## config.mk

```make
export PLATFORM = asap7
export DESIGN_NAME = ann_neuron_unit
export DESIGN_NICKNAME = d
export VERILOG_FILES = /design/src/rtl/ann_pkg.sv /design/src/rtl/ann_mac_slice.sv /design/src/rtl/ann_neuron_unit.sv
export SDC_FILE = /design/constraint.sdc
export NUM_CORES = 1
export LEC_CHECK = 0
export BUFFER_PORTS_ARGS = -buffer_cell BUFx3_ASAP7_75t_R
export CAP_MARGIN = 10
export CORE_UTILIZATION = 48
export CORNER = WC
export DETAILED_ROUTE_END_ITERATION = 10
export PLACE_DENSITY = 0.67
export RECOVER_POWER = 25
export SETUP_SLACK_MARGIN = 30.0
export SLEW_MARGIN = 20
export SYNTH_ARGS = -nofsm -noshare
export SYNTH_HDL_FRONTEND = slang
export SYNTH_SLANG_ARGS = --single-unit
```

## constraint.sdc

```tcl
# times in ps, capacitances in fF
create_clock -name clk -period 3870 [get_ports clk]
set_clock_uncertainty 5 [all_clocks]
set_input_delay 387 -clock clk [delete_from_list [all_inputs] [get_ports clk]]
set_output_delay 387 -clock clk [all_outputs]
set_load 3 [all_outputs]
```

## src/rtl/ann_pkg.sv

```systemverilog
// Shared types and helpers for the neuron unit: FSM state enum,
// default sizing and the output saturation function.
package ann_pkg;

  localparam int DEF_N_IN = 3;
  localparam int DEF_DW   = 8;

  typedef enum logic [1:0] {
    IDLE = 2'd0,
    MAC  = 2'd1,
    OUT  = 2'd2
  } neuron_state_t;

  // Clamp a wide signed value into the signed range of a dw-bit word.
  // The result stays 64 bits wide so callers can cast it to their own width.
  function automatic logic signed [63:0] sat(input logic signed [63:0] v, input int dw);
    logic signed [63:0] hi;
    logic signed [63:0] lo;
    hi = (64'sd1 <<< (dw - 1)) - 64'sd1;
    lo = -(64'sd1 <<< (dw - 1));
    if (v > hi) begin
      sat = hi;
    end else if (v < lo) begin
      sat = lo;
    end else begin
      sat = v;
    end
  endfunction

endpackage

```

## src/rtl/ann_mac_slice.sv

```systemverilog
// Registered signed multiply-accumulate slice. clr loads the start value
// (bias), en adds one full-width product, otherwise the accumulator holds.
module ann_mac_slice #(
  parameter int DW    = 8,
  parameter int ACC_W = 19
) (
  input  logic                    clk,
  input  logic                    rst,
  input  logic                    clr,
  input  logic                    en,
  input  logic signed [ACC_W-1:0] init,
  input  logic signed [DW-1:0]    a,
  input  logic signed [DW-1:0]    b,
  output logic signed [ACC_W-1:0] acc
);

  logic signed [2*DW-1:0]  prod;
  logic signed [ACC_W-1:0] prod_ext;

  // Full-precision signed product, sign-extended to accumulator width.
  always_comb begin
    prod     = a * b;
    prod_ext = {{(ACC_W - 2*DW){prod[2*DW-1]}}, prod};
  end

  // Accumulator: load on clr, accumulate on en, hold otherwise.
  always_ff @(posedge clk or posedge rst) begin
    if (rst) begin
      acc <= '0;
    end else if (clr) begin
      acc <= init;
    end else if (en) begin
      acc <= acc + prod_ext;
    end
  end

endmodule

```

## src/rtl/ann_neuron_unit.sv

```systemverilog
// One neuron: N_IN-input signed MAC plus bias, started by a rising edge on
// en, reporting completion through ready/done. Optional build macro
// NEURON_RELU_EN fuses a ReLU in front of the saturating output stage.
module ann_neuron_unit
  import ann_pkg::*;
#(
  parameter int N_IN  = DEF_N_IN,
  parameter int DW    = DEF_DW,
  parameter int ACC_W = 2*DW + $clog2(N_IN) + 1
) (
  input  logic                       clk,
  input  logic                       rst,
  input  logic                       en,
  input  logic [N_IN*DW-1:0]         x_in,
  input  logic                       w_we,
  input  logic [$clog2(N_IN+1)-1:0]  w_addr,
  input  logic [DW-1:0]              w_data,
  output logic                       ready,
  output logic                       done,
  output logic signed [DW-1:0]       y
);

  localparam int AW = $clog2(N_IN + 1);
  localparam logic [AW-1:0] LAST_IDX = AW'(N_IN - 1);
  localparam logic [AW-1:0] BIAS_ADDR = AW'(N_IN);

  neuron_state_t state;
  neuron_state_t state_next;

  logic                    en_q;
  logic                    idle;
  logic                    start;
  logic                    mac_en;
  logic                    bias_wr;
  logic [AW-1:0]           idx;

  logic signed [DW-1:0]    w_reg [N_IN];
  logic signed [DW-1:0]    x_reg [N_IN];
  logic signed [DW-1:0]    bias_reg;

  logic signed [DW-1:0]    bias_eff;
  logic signed [ACC_W-1:0] acc_init;
  logic signed [DW-1:0]    mac_a;
  logic signed [DW-1:0]    mac_b;
  logic signed [ACC_W-1:0] acc;
  logic signed [63:0]      acc_wide;
  logic signed [DW-1:0]    y_next;

  // Start detection, write qualification and operand selection. A bias
  // written on the start edge is bypassed so the new computation sees it.
  always_comb begin
    idle     = (state == IDLE);
    start    = en & ~en_q & idle;
    mac_en   = (state == MAC);
    bias_wr  = w_we & idle & (w_addr == BIAS_ADDR);
    bias_eff = bias_wr ? $signed(w_data) : bias_reg;
    acc_init = {{(ACC_W - DW){bias_eff[DW-1]}}, bias_eff};
    mac_a    = w_reg[idx];
    mac_b    = x_reg[idx];
  end

  // Output value: saturate the final sum, optionally zeroing negatives.
  always_comb begin
    acc_wide = {{(64 - ACC_W){acc[ACC_W-1]}}, acc};
`ifdef NEURON_RELU_EN
    y_next = acc[ACC_W-1] ? '0 : DW'(sat(acc_wide, DW));
`else
    y_next = DW'(sat(acc_wide, DW));
`endif
  end

  // State register.
  always_ff @(posedge clk or posedge rst) begin
    if (rst) begin
      state <= IDLE;
    end else begin
      state <= state_next;
    end
  end

  // Next-state logic: one MAC cycle per input, then a single output cycle.
  always_comb begin
    state_next = state;
    case (state)
      IDLE: begin
        if (start) begin
          state_next = MAC;
        end
      end
      MAC: begin
        if (idx == LAST_IDX) begin
          state_next = OUT;
        end
      end
      OUT: begin
        state_next = IDLE;
      end
      default: begin
        state_next = IDLE;
      end
    endcase
  end

  // Edge detector history for en; tracks en every cycle regardless of state.
  always_ff @(posedge clk or posedge rst) begin
    if (rst) begin
      en_q <= 1'b0;
    end else begin
      en_q <= en;
    end
  end

  // Weight and bias storage; writes are only accepted while idle.
  always_ff @(posedge clk or posedge rst) begin
    if (rst) begin
      for (int i = 0; i < N_IN; i++) begin
        w_reg[i] <= '0;
      end
      bias_reg <= '0;
    end else if (idle && w_we) begin
      for (int i = 0; i < N_IN; i++) begin
        if (w_addr == AW'(i)) begin
          w_reg[i] <= $signed(w_data);
        end
      end
      if (bias_wr) begin
        bias_reg <= $signed(w_data);
      end
    end
  end

  // Input snapshot taken on the start edge so later x_in changes are harmless.
  always_ff @(posedge clk or posedge rst) begin
    if (rst) begin
      for (int i = 0; i < N_IN; i++) begin
        x_reg[i] <= '0;
      end
    end else if (start) begin
      for (int i = 0; i < N_IN; i++) begin
        x_reg[i] <= $signed(x_in[i*DW +: DW]);
      end
    end
  end

  // Operand index: cleared at start, stepped once per MAC cycle.
  always_ff @(posedge clk or posedge rst) begin
    if (rst) begin
      idx <= '0;
    end else if (start) begin
      idx <= '0;
    end else if (mac_en) begin
      idx <= idx + AW'(1);
    end
  end

  // Handshake and result registers: ready drops at start, and the output
  // cycle publishes y with ready and a one-cycle done pulse.
  always_ff @(posedge clk or posedge rst) begin
    if (rst) begin
      ready <= 1'b1;
      done  <= 1'b0;
      y     <= '0;
    end else begin
      done <= 1'b0;
      if (start) begin
        ready <= 1'b0;
      end
      if (state == OUT) begin
        y     <= y_next;
        ready <= 1'b1;
        done  <= 1'b1;
      end
    end
  end

  // Single shared MAC slice, fed through the idx operand muxes.
  ann_mac_slice #(
    .DW    (DW),
    .ACC_W (ACC_W)
  ) u_mac (
    .clk  (clk),
    .rst  (rst),
    .clr  (start),
    .en   (mac_en),
    .init (acc_init),
    .a    (mac_a),
    .b    (mac_b),
    .acc  (acc)
  );

endmodule

```

## asap7_excerpts/config.mk

```make
# Some lines of asap7/config.mk
# The design's config.mk overrides what is set with ?=.
export DONT_USE_CELLS          = *x1p*_ASAP7* *xp*_ASAP7*
export DONT_USE_CELLS          += SDF* ICG*
export IO_PLACER_H             ?= M4
export IO_PLACER_V             ?= M5
export MIN_ROUTING_LAYER       ?= M2
export MIN_CLK_ROUTING_LAYER   ?= M4
export MAX_ROUTING_LAYER       ?= M7
```

## asap7_excerpts/tech.lef

```lef
# Some lines of asap7/lef/asap7_tech_1x_201209.lef
LAYER M1
  TYPE ROUTING ;
  DIRECTION VERTICAL ;
  PITCH 0.036 ;
  WIDTH 0.018 ;
END M1
LAYER M2
  TYPE ROUTING ;
  DIRECTION HORIZONTAL ;
  WIDTH 0.018 ;
  PITCH 0.045 0.036 ;
END M2
LAYER M3
  TYPE ROUTING ;
  DIRECTION VERTICAL ;
  PITCH 0.036 ;
  WIDTH 0.018 ;
END M3
LAYER M4
  TYPE ROUTING ;
  DIRECTION HORIZONTAL ;
  PITCH 0.048 ;
  WIDTH 0.024 ;
END M4
LAYER M5
  TYPE ROUTING ;
  DIRECTION VERTICAL ;
  PITCH 0.048 ;
  WIDTH 0.024 ;
END M5
LAYER M6
  TYPE ROUTING ;
  DIRECTION HORIZONTAL ;
  PITCH 0.064 ;
  WIDTH 0.032 ;
END M6
LAYER M7
  TYPE ROUTING ;
  DIRECTION VERTICAL ;
  PITCH 0.064 ;
  WIDTH 0.032 ;
  TYPE ROUTING ;
  DIRECTION VERTICAL ;
END M7
# Some lines of asap7/lef/asap7sc7p5t_28_R_1x_220121a.lef
SITE asap7sc7p5t
  CLASS CORE ;
  SIZE 0.054 BY 0.270 ;
END asap7sc7p5t
```

## asap7_excerpts/setRC.tcl

```tcl
# Some lines of asap7/setRC.tcl
# kohm/um and fF/um, for estimates until the routed wires are extracted.
set_layer_rc -layer M2 -resistance 4.62311E-02 -capacitance 1.84542E-01
set_layer_rc -layer M3 -resistance 3.63251E-02 -capacitance 1.53955E-01
set_layer_rc -layer M4 -resistance 2.03083E-02 -capacitance 1.89434E-01
set_layer_rc -layer M5 -resistance 1.93005E-02 -capacitance 1.71593E-01
set_layer_rc -layer M6 -resistance 1.18619E-02 -capacitance 1.76146E-01
set_layer_rc -layer M7 -resistance 1.25311E-02 -capacitance 1.47030E-01
set_wire_rc -signal -resistance 3.23151E-02 -capacitance 1.73323E-01
set_wire_rc -clock -resistance 5.13971E-02 -capacitance 1.44549E-01
```

## asap7_excerpts/cells.lib

```liberty
/* Excerpt of the cell library that the flow read, with its values unchanged. Cells: for some kinds
   of gate, the type with the most instances after synthesis of the first run. It also covers part
   of the worst setup path after synthesis of the first run. Some of that path's arcs have their
   delay table, in full. Where several tables fit an arc's edges, the slowest sets its delay; tables
   that set no delay on this path are left out. Further tables are examples, with their first few
   index points only. Units and nominal conditions, the same in each file, are given once. Other
   cells, attributes and tables are omitted. */
/* asap7/lib/NLDM/asap7sc7p5t_AO_RVT_SS_nldm_211120.lib.gz */
library (asap7sc7p5t_AO_RVT_SS_nldm_211120) {
  delay_model : table_lookup;
  capacitive_load_unit (1,ff);
  leakage_power_unit : "1pW";
  time_unit : "1ps";
  voltage_unit : "1V";
  nom_temperature : 100;
  nom_voltage : 0.63;
  operating_conditions (PVT_0P63V_100C) {
    process : 1;
    temperature : 100;
    voltage : 0.63;
  }
  lu_table_template (delay_template_7x7_x1) {
    variable_1 : input_net_transition;
    variable_2 : total_output_net_capacitance;
  }
  cell (AO21x1_ASAP7_75t_R) {
    area : 0.08748;
    pin (Y) {
      direction : output;
      function : "(A1 * A2) + (B)";
      timing () {
        related_pin : "A2";
        timing_sense : positive_unate;
        timing_type : combinational;
        cell_fall (delay_template_7x7_x1) {
          index_1 ("5, 10, 20, 40, 80, 160, 320");
          index_2 ("0.72, 1.44, 2.88, 5.76, 11.52, 23.04, 46.08");
          values ( \
            "28.6796, 33.2512, 41.1163, 55.5401, 83.5719, 139.281, 250.574", \
            "29.8134, 34.3991, 42.2846, 56.7174, 84.7505, 140.468, 251.76", \
            "32.7014, 37.2763, 45.1823, 59.6192, 87.6683, 143.397, 254.684", \
            "38.4522, 42.9665, 50.8931, 65.2625, 93.3159, 149.058, 260.358", \
            "46.2973, 51.1757, 59.4184, 74.1947, 102.324, 158.032, 269.329", \
            "57.0604, 62.2124, 70.5925, 85.4702, 114.114, 170.025, 281.293", \
            "71.4606, 76.9944, 85.8811, 101.054, 129.435, 185.429, 296.743" \
          );
        }
      }
    }
    pin (A1) {
      direction : input;
      capacitance : 0.514506;
    }
    pin (A2) {
      direction : input;
      capacitance : 0.528252;
    }
    pin (B) {
      direction : input;
      capacitance : 0.529141;
    }
  }
}
/* asap7/lib/NLDM/asap7sc7p5t_INVBUF_RVT_SS_nldm_220122.lib.gz */
library (asap7sc7p5t_INVBUF_RVT_SS_nldm_211120) {
  lu_table_template (delay_template_7x7_x1) {
    variable_1 : input_net_transition;
    variable_2 : total_output_net_capacitance;
  }
  cell (BUFx3_ASAP7_75t_R) {
    area : 0.08748;
    pin (Y) {
      direction : output;
      function : "A";
      timing () {
        related_pin : "A";
        timing_sense : positive_unate;
        timing_type : combinational;
        cell_fall (delay_template_7x7_x1) {
          index_1 ("5, 10, 20, 40, 80, 160, 320");
          index_2 ("1.44, 2.88, 5.76, 11.52, 23.04, 46.08, 92.16");
          values ( \
            "24.8193, 28.1881, 33.8516, 43.8214, 62.7618, 100.097, 174.548", \
            "26.432, 29.8185, 35.4588, 45.4512, 64.3912, 101.754, 176.216", \
            "30.0864, 33.4763, 39.1304, 49.1311, 68.0859, 105.434, 179.877", \
            "37.0392, 40.4033, 46.0787, 56.0753, 74.8951, 112.239, 186.67", \
            "47.6339, 51.3206, 57.2445, 67.4644, 86.3942, 123.388, 197.774", \
            "61.529, 65.5229, 72.0153, 82.5057, 101.724, 138.992, 212.794", \
            "79.2514, 83.8899, 91.0093, 102.165, 121.673, 158.937, 233.361" \
          );
        }
      }
    }
    pin (A) {
      direction : input;
      capacitance : 0.587707;
    }
  }
  cell (INVx1_ASAP7_75t_R) {
    area : 0.04374;
    leakage_power () {
      value : 707.158;
    }
    pin (Y) {
      direction : output;
      function : "!A";
    }
    pin (A) {
      direction : input;
      capacitance : 0.578766;
    }
  }
}
/* asap7/lib/NLDM/asap7sc7p5t_SEQ_RVT_SS_nldm_220123.lib */
library (asap7sc7p5t_SEQ_RVT_SS_nldm_220123) {
  power_lut_template (passive_power_template_7x1) {
    variable_1 : input_transition_time;
  }
  cell (DFFASRHQNx1_ASAP7_75t_R) {
    area : 0.37908;
    leakage_power () {
      value : 4004.39;
    }
    pin (QN) {
      direction : output;
      function : "IQN";
    }
    pin (CLK) {
      direction : input;
      capacitance : 0.433982;
      internal_power () {
        when : "(!D * !RESETN * !SETN * !QN)";
        rise_power (passive_power_template_7x1) {
          index_1 ("5, 10, 20");
          values ( \
            "0.212268, 0.210696, 0.208206" \
          );
        }
      }
    }
    pin (D) {
      direction : input;
      capacitance : 0.527811;
    }
    pin (RESETN) {
      direction : input;
      capacitance : 0.704025;
    }
    pin (SETN) {
      direction : input;
      capacitance : 1.02641;
    }
    ff (IQN,IQNN) {
      clear : "!SETN";
      clocked_on : "CLK";
      next_state : "!D";
      preset : "!RESETN";
    }
  }
}
/* asap7/lib/NLDM/asap7sc7p5t_SIMPLE_RVT_SS_nldm_211120.lib.gz */
library (asap7sc7p5t_SIMPLE_RVT_SS_nldm_211120) {
  lu_table_template (delay_template_7x7_x1) {
    variable_1 : input_net_transition;
    variable_2 : total_output_net_capacitance;
  }
  power_lut_template (power_template_7x7_x1) {
    variable_1 : input_transition_time;
    variable_2 : total_output_net_capacitance;
  }
  cell (FAx1_ASAP7_75t_R) {
    area : 0.20412;
    pin (CON) {
      direction : output;
      function : "(!A * !B) + (!A * !CI) + (!B * !CI)";
      timing () {
        related_pin : "B";
        timing_sense : negative_unate;
        timing_type : combinational;
        when : "(!A * CI)";
        cell_rise (delay_template_7x7_x1) {
          index_1 ("5, 10, 20, 40, 80, 160, 320");
          index_2 ("0.72, 1.44, 2.88, 5.76, 11.52, 23.04, 46.08");
          values ( \
            "31.4981, 40.9516, 59.4322, 96.078, 169.004, 314.83, 606.001", \
            "32.6253, 42.1087, 60.6915, 97.3902, 170.419, 316.141, 607.473", \
            "35.271, 44.8425, 63.7825, 100.404, 173.559, 319.323, 610.668", \
            "41.2688, 50.8346, 69.5097, 106.348, 179.568, 325.024, 616.641", \
            "52.4796, 63.4268, 82.0602, 118.709, 191.967, 337.768, 628.884", \
            "67.3411, 81.8956, 105.732, 145.106, 217.882, 363.115, 653.511", \
            "86.9037, 106.052, 137.015, 189.106, 270.987, 415.418, 705.196" \
          );
        }
      }
    }
    pin (SN) {
      direction : output;
      function : "(A * B * !CI) + (A * !B * CI) + (!A * B * CI) + (!A * !B * !CI)";
    }
    pin (A) {
      direction : input;
      capacitance : 1.68142;
    }
    pin (B) {
      direction : input;
      capacitance : 1.83977;
    }
    pin (CI) {
      direction : input;
      capacitance : 1.3961;
    }
  }
  cell (NAND2x1_ASAP7_75t_R) {
    area : 0.08748;
    leakage_power () {
      value : 1019.9;
    }
    pin (Y) {
      direction : output;
      function : "(!A) + (!B)";
      internal_power () {
        related_pin : "B";
        rise_power (power_template_7x7_x1) {
          index_1 ("5, 10");
          index_2 ("0.72, 1.44");
          values ( \
            "0.154834, 0.159677", \
            "0.148475, 0.154539" \
          );
        }
      }
    }
    pin (A) {
      direction : input;
      capacitance : 0.924899;
    }
    pin (B) {
      direction : input;
      capacitance : 0.924444;
    }
  }
}
```

== The excerpt's cells in the synthesized netlist of the first run ==
{| class="wikitable"
|+ Instances and area
! cell !! count !! area (sq um)
|-
| INVx1 || 147 || 6.430
|-
| NAND2x1 || 94 || 8.223
|-
| DFFASRHQNx1 || 90 || 34.117
|-
| FAx1 || 68 || 13.880
|-
| AO21x1 || 55 || 4.811
|-
| BUFx3 || 4 || 0.350
|-
| other types (37) || 415 || 45.737
|-
| all cells || 873 || 113.549
|}

== Slew, load and delay along the worst setup path after synthesis of the first run ==
OpenSTA, ideal clock, no wires.

* Path type: register to register
* Clock arrival at the launching flip-flop: 0.0 ps

{| class="wikitable"
|+ Arc by arc
! cell !! arc !! edges !! input transition (ps) !! fanout !! load (fF) !! arc delay (ps) !! arrival at the output (ps)
|-
| DFFASRHQNx1 || CLK -> QN || rise -> fall || 0.0 || 1 || 2.17 || 95.1 || 95.1
|-
| BUFx12f || A -> Y || fall -> fall || 52.6 || 10 || 8.49 || 40.8 || 135.9
|-
| BUFx12f || A -> Y || fall -> fall || 16.6 || 10 || 7.41 || 28.9 || 164.7
|-
| BUFx3 || A -> Y || fall -> fall || 14.3 || 10 || 7.66 || 40.3 || 205.0
|-
| NAND2x1 || A -> Y || fall -> rise || 32.5 || 1 || 0.38 || 22.1 || 227.1
|-
| AO32x1 || A2 -> Y || rise -> rise || 22.9 || 1 || 0.51 || 35.5 || 262.7
|-
| BUFx2 || A -> Y || rise -> rise || 18.8 || 8 || 5.57 || 43.8 || 306.4
|-
| AND2x2 || B -> Y || rise -> rise || 45.0 || 2 || 2.42 || 44.2 || 350.6
|-
| INVx1 || A -> Y || rise -> fall || 25.8 || 1 || 1.84 || 21.1 || 371.7
|-
| FAx1 || B -> CON || fall -> rise || 24.1 || 7 || 10.04 || 156.0 || 527.8
|-
| FAx1 || CON -> SN || rise -> fall || 308.5 || 6 || 4.40 || 116.3 || 644.1
|-
| INVx1 || A -> Y || fall -> rise || 138.2 || 4 || 5.66 || 88.3 || 732.3
|-
| (+3 left out) || n/a || n/a || n/a || n/a || n/a || n/a || n/a
|-
| INVx1 || A -> Y || fall -> rise || 47.3 || 1 || 1.84 || 31.5 || 963.0
|-
| FAx1 || B -> SN || rise -> rise || 38.4 || 3 || 2.60 || 112.4 || 1075.5
|-
| XNOR2x2 || A -> Y || rise -> fall || 135.1 || 5 || 3.65 || 87.8 || 1163.2
|-
| NAND2x1 || B -> Y || fall -> rise || 31.3 || 1 || 0.53 || 19.2 || 1182.5
|-
| OA21x2 || B -> Y || rise -> rise || 26.3 || 1 || 0.53 || 33.1 || 1215.6
|-
| AO21x1 || A2 -> Y || rise -> rise || 14.0 || 1 || 0.86 || 28.3 || 1243.9
|-
| AO31x2 || B -> Y || rise -> rise || 19.4 || 3 || 1.39 || 37.2 || 1281.1
|-
| AND5x1 || C -> Y || rise -> rise || 20.2 || 1 || 0.81 || 60.4 || 1341.5
|-
| AOI211x1 || B -> Y || rise -> fall || 26.7 || 1 || 0.53 || 17.5 || 1359.0
|-
| AO21x1 || A2 -> Y || fall -> fall || 31.6 || 1 || 0.90 || 37.2 || 1396.2
|-
| XNOR2x2 || A -> Y || fall -> rise || 17.2 || 1 || 0.53 || 43.4 || 1439.6
|-
| AO21x1 || A2 -> Y || rise -> rise || 13.5 || 1 || 0.53 || 25.7 || 1465.3
|}

* Data arrival time: 1465.3 ps
* Data required time: 3830.3 ps
* Setup slack: 2365.0 ps

==> results of run 1 <==
[cell usage after synthesis, types with 16 or more instances]
cell / instances / area (sq um)
DFFASRHQNx1: 90 / 34.1
AO21x1: 55 / 4.81
OR2x2: 25 / 2.19
FAx1: 68 / 13.9
OA21x2: 63 / 6.43
NOR2x1: 38 / 3.32
INVx1: 147 / 6.43
XNOR2x2: 53 / 8.50
OR3x1: 18 / 1.57
NAND2x1: 94 / 8.22
AND3x1: 23 / 2.01
AND2x2: 52 / 4.55
OAI21x1: 16 / 1.87
BUFx2: 37 / 2.70
[per-layer routing]
metal,vias to the layer above,routed length [microns]
M1,2739,-
M2,4157,828
M3,309,1010
M4,24,161
M5,0,26
M6,0,0
M7,-,0
[logic make-up after synthesis]
kind of cell	Yosys count	share of synthesized area
other	1	0.000385
and+or+nand+nor	265	0.208
buffers and inverters	193	0.0905
xor gates and xnor gates	70	0.0994
AOI/OAI and AO/OA	177	0.168
DFF	90	0.300
adders and majority gates	77	0.133
[path summary, 6_finish.rpt]
kind                                 endpoint  slack, ps  cells past startpoint
worst max-delay path            u_mac.acc[14]       2235                     22
worst min-delay path                     y[4]         76                      1
worst max register to register  u_mac.acc[14]       2235                     22
worst min register to register           y[4]         76                      1
max in group asynchronous            x_reg[2]       2997                      3
min in group asynchronous         bias_reg[3]        505                      2
[per-stage QoR]
stage          cells  cell area, sq um  hold WS (ps)
6_report        1106               125          75.9
5_1_grt         1106               125          77.9
4_1_cts         1099               124          77.0
3_5_place_dp    1083               122          77.8
3_3_place_gp    1083               122          77.3
2_1_floorplan    962               117          74.1
[area by class of cell]
type | instances | area (sq um)
Tap cell | 112 | 3.27
Multi-Input combinational cell | 589 | 69.1
Clock buffer | 13 | 1.68
Sequential cell | 90 | 34.1
Clock inverter | 3 | 0.525
Inverter | 149 | 6.56
Tie cell | 90 | 3.94
Timing Repair Buffer | 60 | 5.41
Fill cell | 1279 | 107
==> qor.yml, run 1 <==
outcome:
  status: "finished, violations left"
  violations: "max-capacitance violations, max-slew violations"
critical_path:
  crit_start: "idx[0]"
  r2r_start: "idx[0]"
  cp.arrival_ps: 1698
  cp_max_fo: 22
  crit_family: "adder cells"
  crit_top_cell: "FAx1"
  cp-end-kind: "flop"
  slowest_delay_ps: 148
  worstPathCellList: "BUFx2 -> AND2x2 -> AO32x1 -> NOR2x1 -> FAx1 -> INVx1 -> FAx1 -> INVx1 -> FAx1 -> INVx1 -> FAx1 -> FAx1 -> FAx1 -> MAJx2 -> OA222x2 -> AOI211x1 -> OR4x1 -> MAJx2 -> MAJx2 -> XOR2x2 -> AO22x1 -> OA21x2"
  critPathKind: "flop to flop"
  cp_data_required_time_ps: 3933
  cp-start-kind: "flop"
  crit_buf_inv: 4
  crit_slowest_cell: "FAx1"
clock_tree:
  root_buffer: "BUFx4"
  hold_buffers: 0
  postCtsSetupBuffers: 0
  clock-sinks: 90
  clk_path_buf_depth: 2
  cts_resized: 0
  clock_latency_ps: 98
  htreeDepth: 3
  cts_buffers: 9
  cts_tree: "done"
  clkTransAtPathRegs_ps: 43
floorplan:
  die-height_microns: 17.4
  fp.coreArea_sq_um: 232
  ios: 48
  die_w_microns: 17.4
  die_area_sq_um: 302
  start_util: 0.490
  rows: 56
detailed_routing:
  drt_iter0_markers: 185
  avgRoutedWirePerCell_microns: 1.83
  drc: 0
  drt_wl_total_microns: 2030
  vias_per_cell: 6.54
  dr.pass1.iters: 4
  drtAntennaViolNets: 0
  num_vias: 7229
timing:
  max_freq_mhz: 612
  setup_tns_ps: 0
  fin_crit_sh: 0.423
  hold_viol: 0
  timing.final.crit_period_ps: 1635
  max_slew_margin: -1.50
  tightest_slew_ps: 802
  fin_ws_ps: 2235
  finalSetupViolations: 0
  rsz0062_at_grt: "false"
  finalMaxSlewViolations: 62
synthesis:
  ys.flop_type: "DFFASRHQNx1"
  synth_seq_cells: 90
  avgSynthCellArea_sq_um: 0.130
  synth_warnings: 1
  synthCells: 873
  synthArstFlopShare: 1.00
  synth-seq-area-share: 0.300
  ys_types: 43
  synth_area_sq_um: 114
final_layout:
  final_common_cell: "INVx1"
  num_antenna_cells: 0
  utilization: 0.537
  drive_gt1_frac: 0.312
  fin_nets: 1095
  mostFrequentLayoutCells: "INVx1, NAND2x1, DFFASRHQNx1, TIEHIx1, FAx1"
  syn_to_final_growth_pct: 9.73
grt:
  grtUsageTotal: 0.0850
  grt_util_m3: 0.166
  grtUsagem2: 0.218
  grt_pass1_wl_microns: 3350
  grt_start_max_net_pins: 62
  globalRouteOverflowTotal: 0
  grt_pass1_vias: 6831
  grt_use_m4: 0.0187
  grt_busiest_layer: "M2"
place:
  pre_cts_ws_ps: 2242
  hpwl_microns: 1640
  place_congestion: 0.597
  port-buffer-count: 47
hold_path:
  hold_class: "flop to flop"
  holdCritStartpoint: "y[4]"
run:
  drv_cap: 1
Power of run 1 is left out: the tool's default activity adds up to more than one toggle a clock period on the data nets, which glitch-free logic cannot reach.
==> run 2, diff against run 1 <==
--- a/config.mk
+++ b/config.mk
@@ -10,7 +10,7 @@
 export CORE_UTILIZATION = 48
 export CORNER = WC
 export DETAILED_ROUTE_END_ITERATION = 10
-export PLACE_DENSITY = 0.67
+export PLACE_DENSITY = 0.7
 export RECOVER_POWER = 25
 export SETUP_SLACK_MARGIN = 30.0
 export SLEW_MARGIN = 20
==> constraint.sdc (replaced) <==
# times in ps, capacitances in fF
create_clock -name clk -period 1360 [get_ports clk]
set_clock_uncertainty 5 [all_clocks]
set_input_delay 136 -clock clk [delete_from_list [all_inputs] [get_ports clk]]
set_output_delay 136 -clock clk [all_outputs]
set_load 3 [all_outputs]
==> run 2 against run 1 <==
The flow finishes with violations (max-capacitance violations, max-slew violations, negative setup slack). Critical path depth increased by 4. Clock-buffer cell count decreased by 4. Hold slack lost 43 ps. Critical endpoint unchanged. Highest routed layer unchanged.
==> qor.yml, run 2 (same netlist as run 1, synthesis figures left out) <==
grt:
  grt_start_max_net_pins: 65  # +4.8%
  grt_pass1_vias: 7356  # +7.7%
  grtUsageTotal: 0.0910  # +0.00602
  grt_pass1_wl_microns: 3570  # +6.4%
  globalRouteOverflowTotal: 0  # unchanged
clock_tree:
  clock-sinks: 90  # unchanged
  clkTransAtPathRegs_ps: 47  # +4 ps
  clk_path_buf_depth: 2  # unchanged
  cts_tree: "done"
  root_buffer: "BUFx4"
  htreeDepth: 3  # unchanged
  hold_buffers: 0  # unchanged
  cts_buffers: 9  # unchanged
  clock_latency_ps: 102  # +3 ps
critical_path:
  worst-r2r-setup-slack_ps: -14  # -2248 ps
  cp_data_required_time_ps: 1428  # -2505 ps
  r2r-end: "u_mac.acc[14]"
  r2r_start: "idx[0]"
  cp-start-kind: "flop"
  cp_max_fo: 8  # -64%
  r2r_cells: 26  # +18%
  critPathKind: "flop to flop"
  cp.arrival_ps: 1442  # -257 ps
  cp-end-kind: "flop"
hold_path:
  hold_class: "input pin to flop"
  whs_endpoint: "en_q"
  holdCritStartpoint: "en"
  whs_path_depth: 1  # unchanged
floorplan:
  fp.coreArea_sq_um: 232  # unchanged
  die_area_sq_um: 302  # unchanged
  rows: 56  # unchanged
  ios: 48  # unchanged
  start_util: 0.490  # unchanged
  die-height_microns: 17.4  # unchanged
  die_w_microns: 17.4  # unchanged
detailed_routing:
  drt_iter0_markers: 144  # -22%
  vias_per_cell: 6.48  # -0.80%
  num_vias: 7748  # +7.2%
  drc: 0  # unchanged
  dr.pass1.iters: 3  # -1
  drt_wl_total_microns: 2210  # +9.2%
  drtAntennaViolNets: 0  # unchanged
  avgRoutedWirePerCell_microns: 1.85  # +1.1%
run:
  drv_cap: 1  # unchanged
outcome:
  status: "finished, violations left"
  violations: "max-capacitance violations, max-slew violations, negative setup slack"
final_layout:
  multi_input_area_sq_um: 69.8  # +1.1%
  final_common_cell: "INVx1"
  drive_gt1_frac: 0.379  # +0.0667
  num_antenna_cells: 0  # unchanged
  fin_nets: 1184  # +8.1%
  mostFrequentLayoutCells: "INVx1, DFFASRHQNx1, TIEHIx1, NAND2x1, BUFx2"
  utilization: 0.574  # +0.0365
  layout.cells.non_filler: 1195  # +8.0%
  syn_to_final_growth_pct: 17.2
  seqCellArea_sq_um: 34.1  # unchanged
  num-fill-cells: 1272  # -0.55%
timing:
  finalSetupViolations: 1  # +1
  fin_ws_ps: -13.6  # -2248 ps
  timing.final.crit_period_ps: 1374  # -262 ps
  max_slew_margin: -1.57  # -0.0608
  fin_crit_sh: 1.01  # +0.587
  max_freq_mhz: 728  # +19%
  setup_tns_ps: -13.6  # -13.6 ps
  tightest_slew_ps: 821  # +19.5 ps
  rsz0062_at_grt: "true"
  hold_viol: 0  # unchanged
  finalMaxSlewViolations: 65  # +4.8%
place:
  place_congestion: 0.593  # -0.77%
  port-buffer-count: 47  # unchanged
  hpwl_microns: 1780  # +8.6%
  dp_cells: 1132  # +4.5%
==> run 2: cell types whose count changed in the layout (fill, tap and decap cells not counted), sizes merged <==
cell / delta
BUF: +85
CKINVDC: +2
INV: +2
==> run 2: what timing repair did <==
item,in CTS,in global routing
setup buffers,23,23
endpoints found under the setup margin,5,6
gates resized for setup,18,19
pin swaps,26,41
==> run 2: worst max path at each step <==
stage / from / end / slack, ps / cells after the start
final: idx[0] / u_mac.acc[14] / -14 / 26
after global routing: idx[0] / u_mac.acc[14] / -57 / 26
after CTS: idx[0] / u_mac.acc[14] / -7 / 26
after detailed placement: idx[0] / u_mac.acc[14] / -52 / 23
after global placement: idx[0] / u_mac.acc[14] / -34 / 23
after floorplan: idx[0] / u_mac.acc[18] / -85 / 24
==> run 2: metrics by stage <==
step           hold slack, ps  area [sq um]  setup slack [ps]
2_1_floorplan            74.1           118             -85.0
3_3_place_gp             77.5           126             -34.4
3_5_place_dp             77.2           126             -51.9
4_1_cts                  24.0           130             -7.24
5_1_grt                  24.2           133             -57.0
6_report                 32.9           133             -13.6
==> run 2: layout make-up <==
cell class	instances	share of cell area
clock buffers	9	0.00690
tie cells	90	0.0296
flip-flops and latches	90	0.256
clock inverters	7	0.0105
multi-input cells	589	0.525
repair buffers	149	0.0969
inverters	149	0.0503
well taps	112	0.0245
==> run 2: worst max-delay path: stages, from the launching register on <==
cell	delay, ps
DFFASRHQNx1	108
BUFx6f	46
BUFx12f	32
NAND2x2	16
AO32x1	61
NAND2x2	24
FAx1	95
FAx1	103
XOR2x2	63
FAx1	83
OR3x1	58
INVx2	16
NOR2x1	22
FAx1	34
INVx1	28
FAx1	37
INVx1	37
FAx1	64
MAJx2	53
OA222x2	60
AOI211x1	21
OR4x1	72
MAJx2	49
MAJx2	40
XOR2x2	48
AO22x1	31
OA21x2	33
==> run 2: routing by layer <==
metal  global-route usage  part of all wire  routed length (microns)  vias up
M2                  0.205              0.36                      802     4451
M1                      -                 -                        -     2913
M7                      0                 0                        0        -
M3                  0.198              0.54                     1200      342
M4                 0.0202             0.076                      169       42
M5                 0.0179             0.019                       42        0
M6                      0                 0                        0        0
Power of run 2 is left out for the same reason.
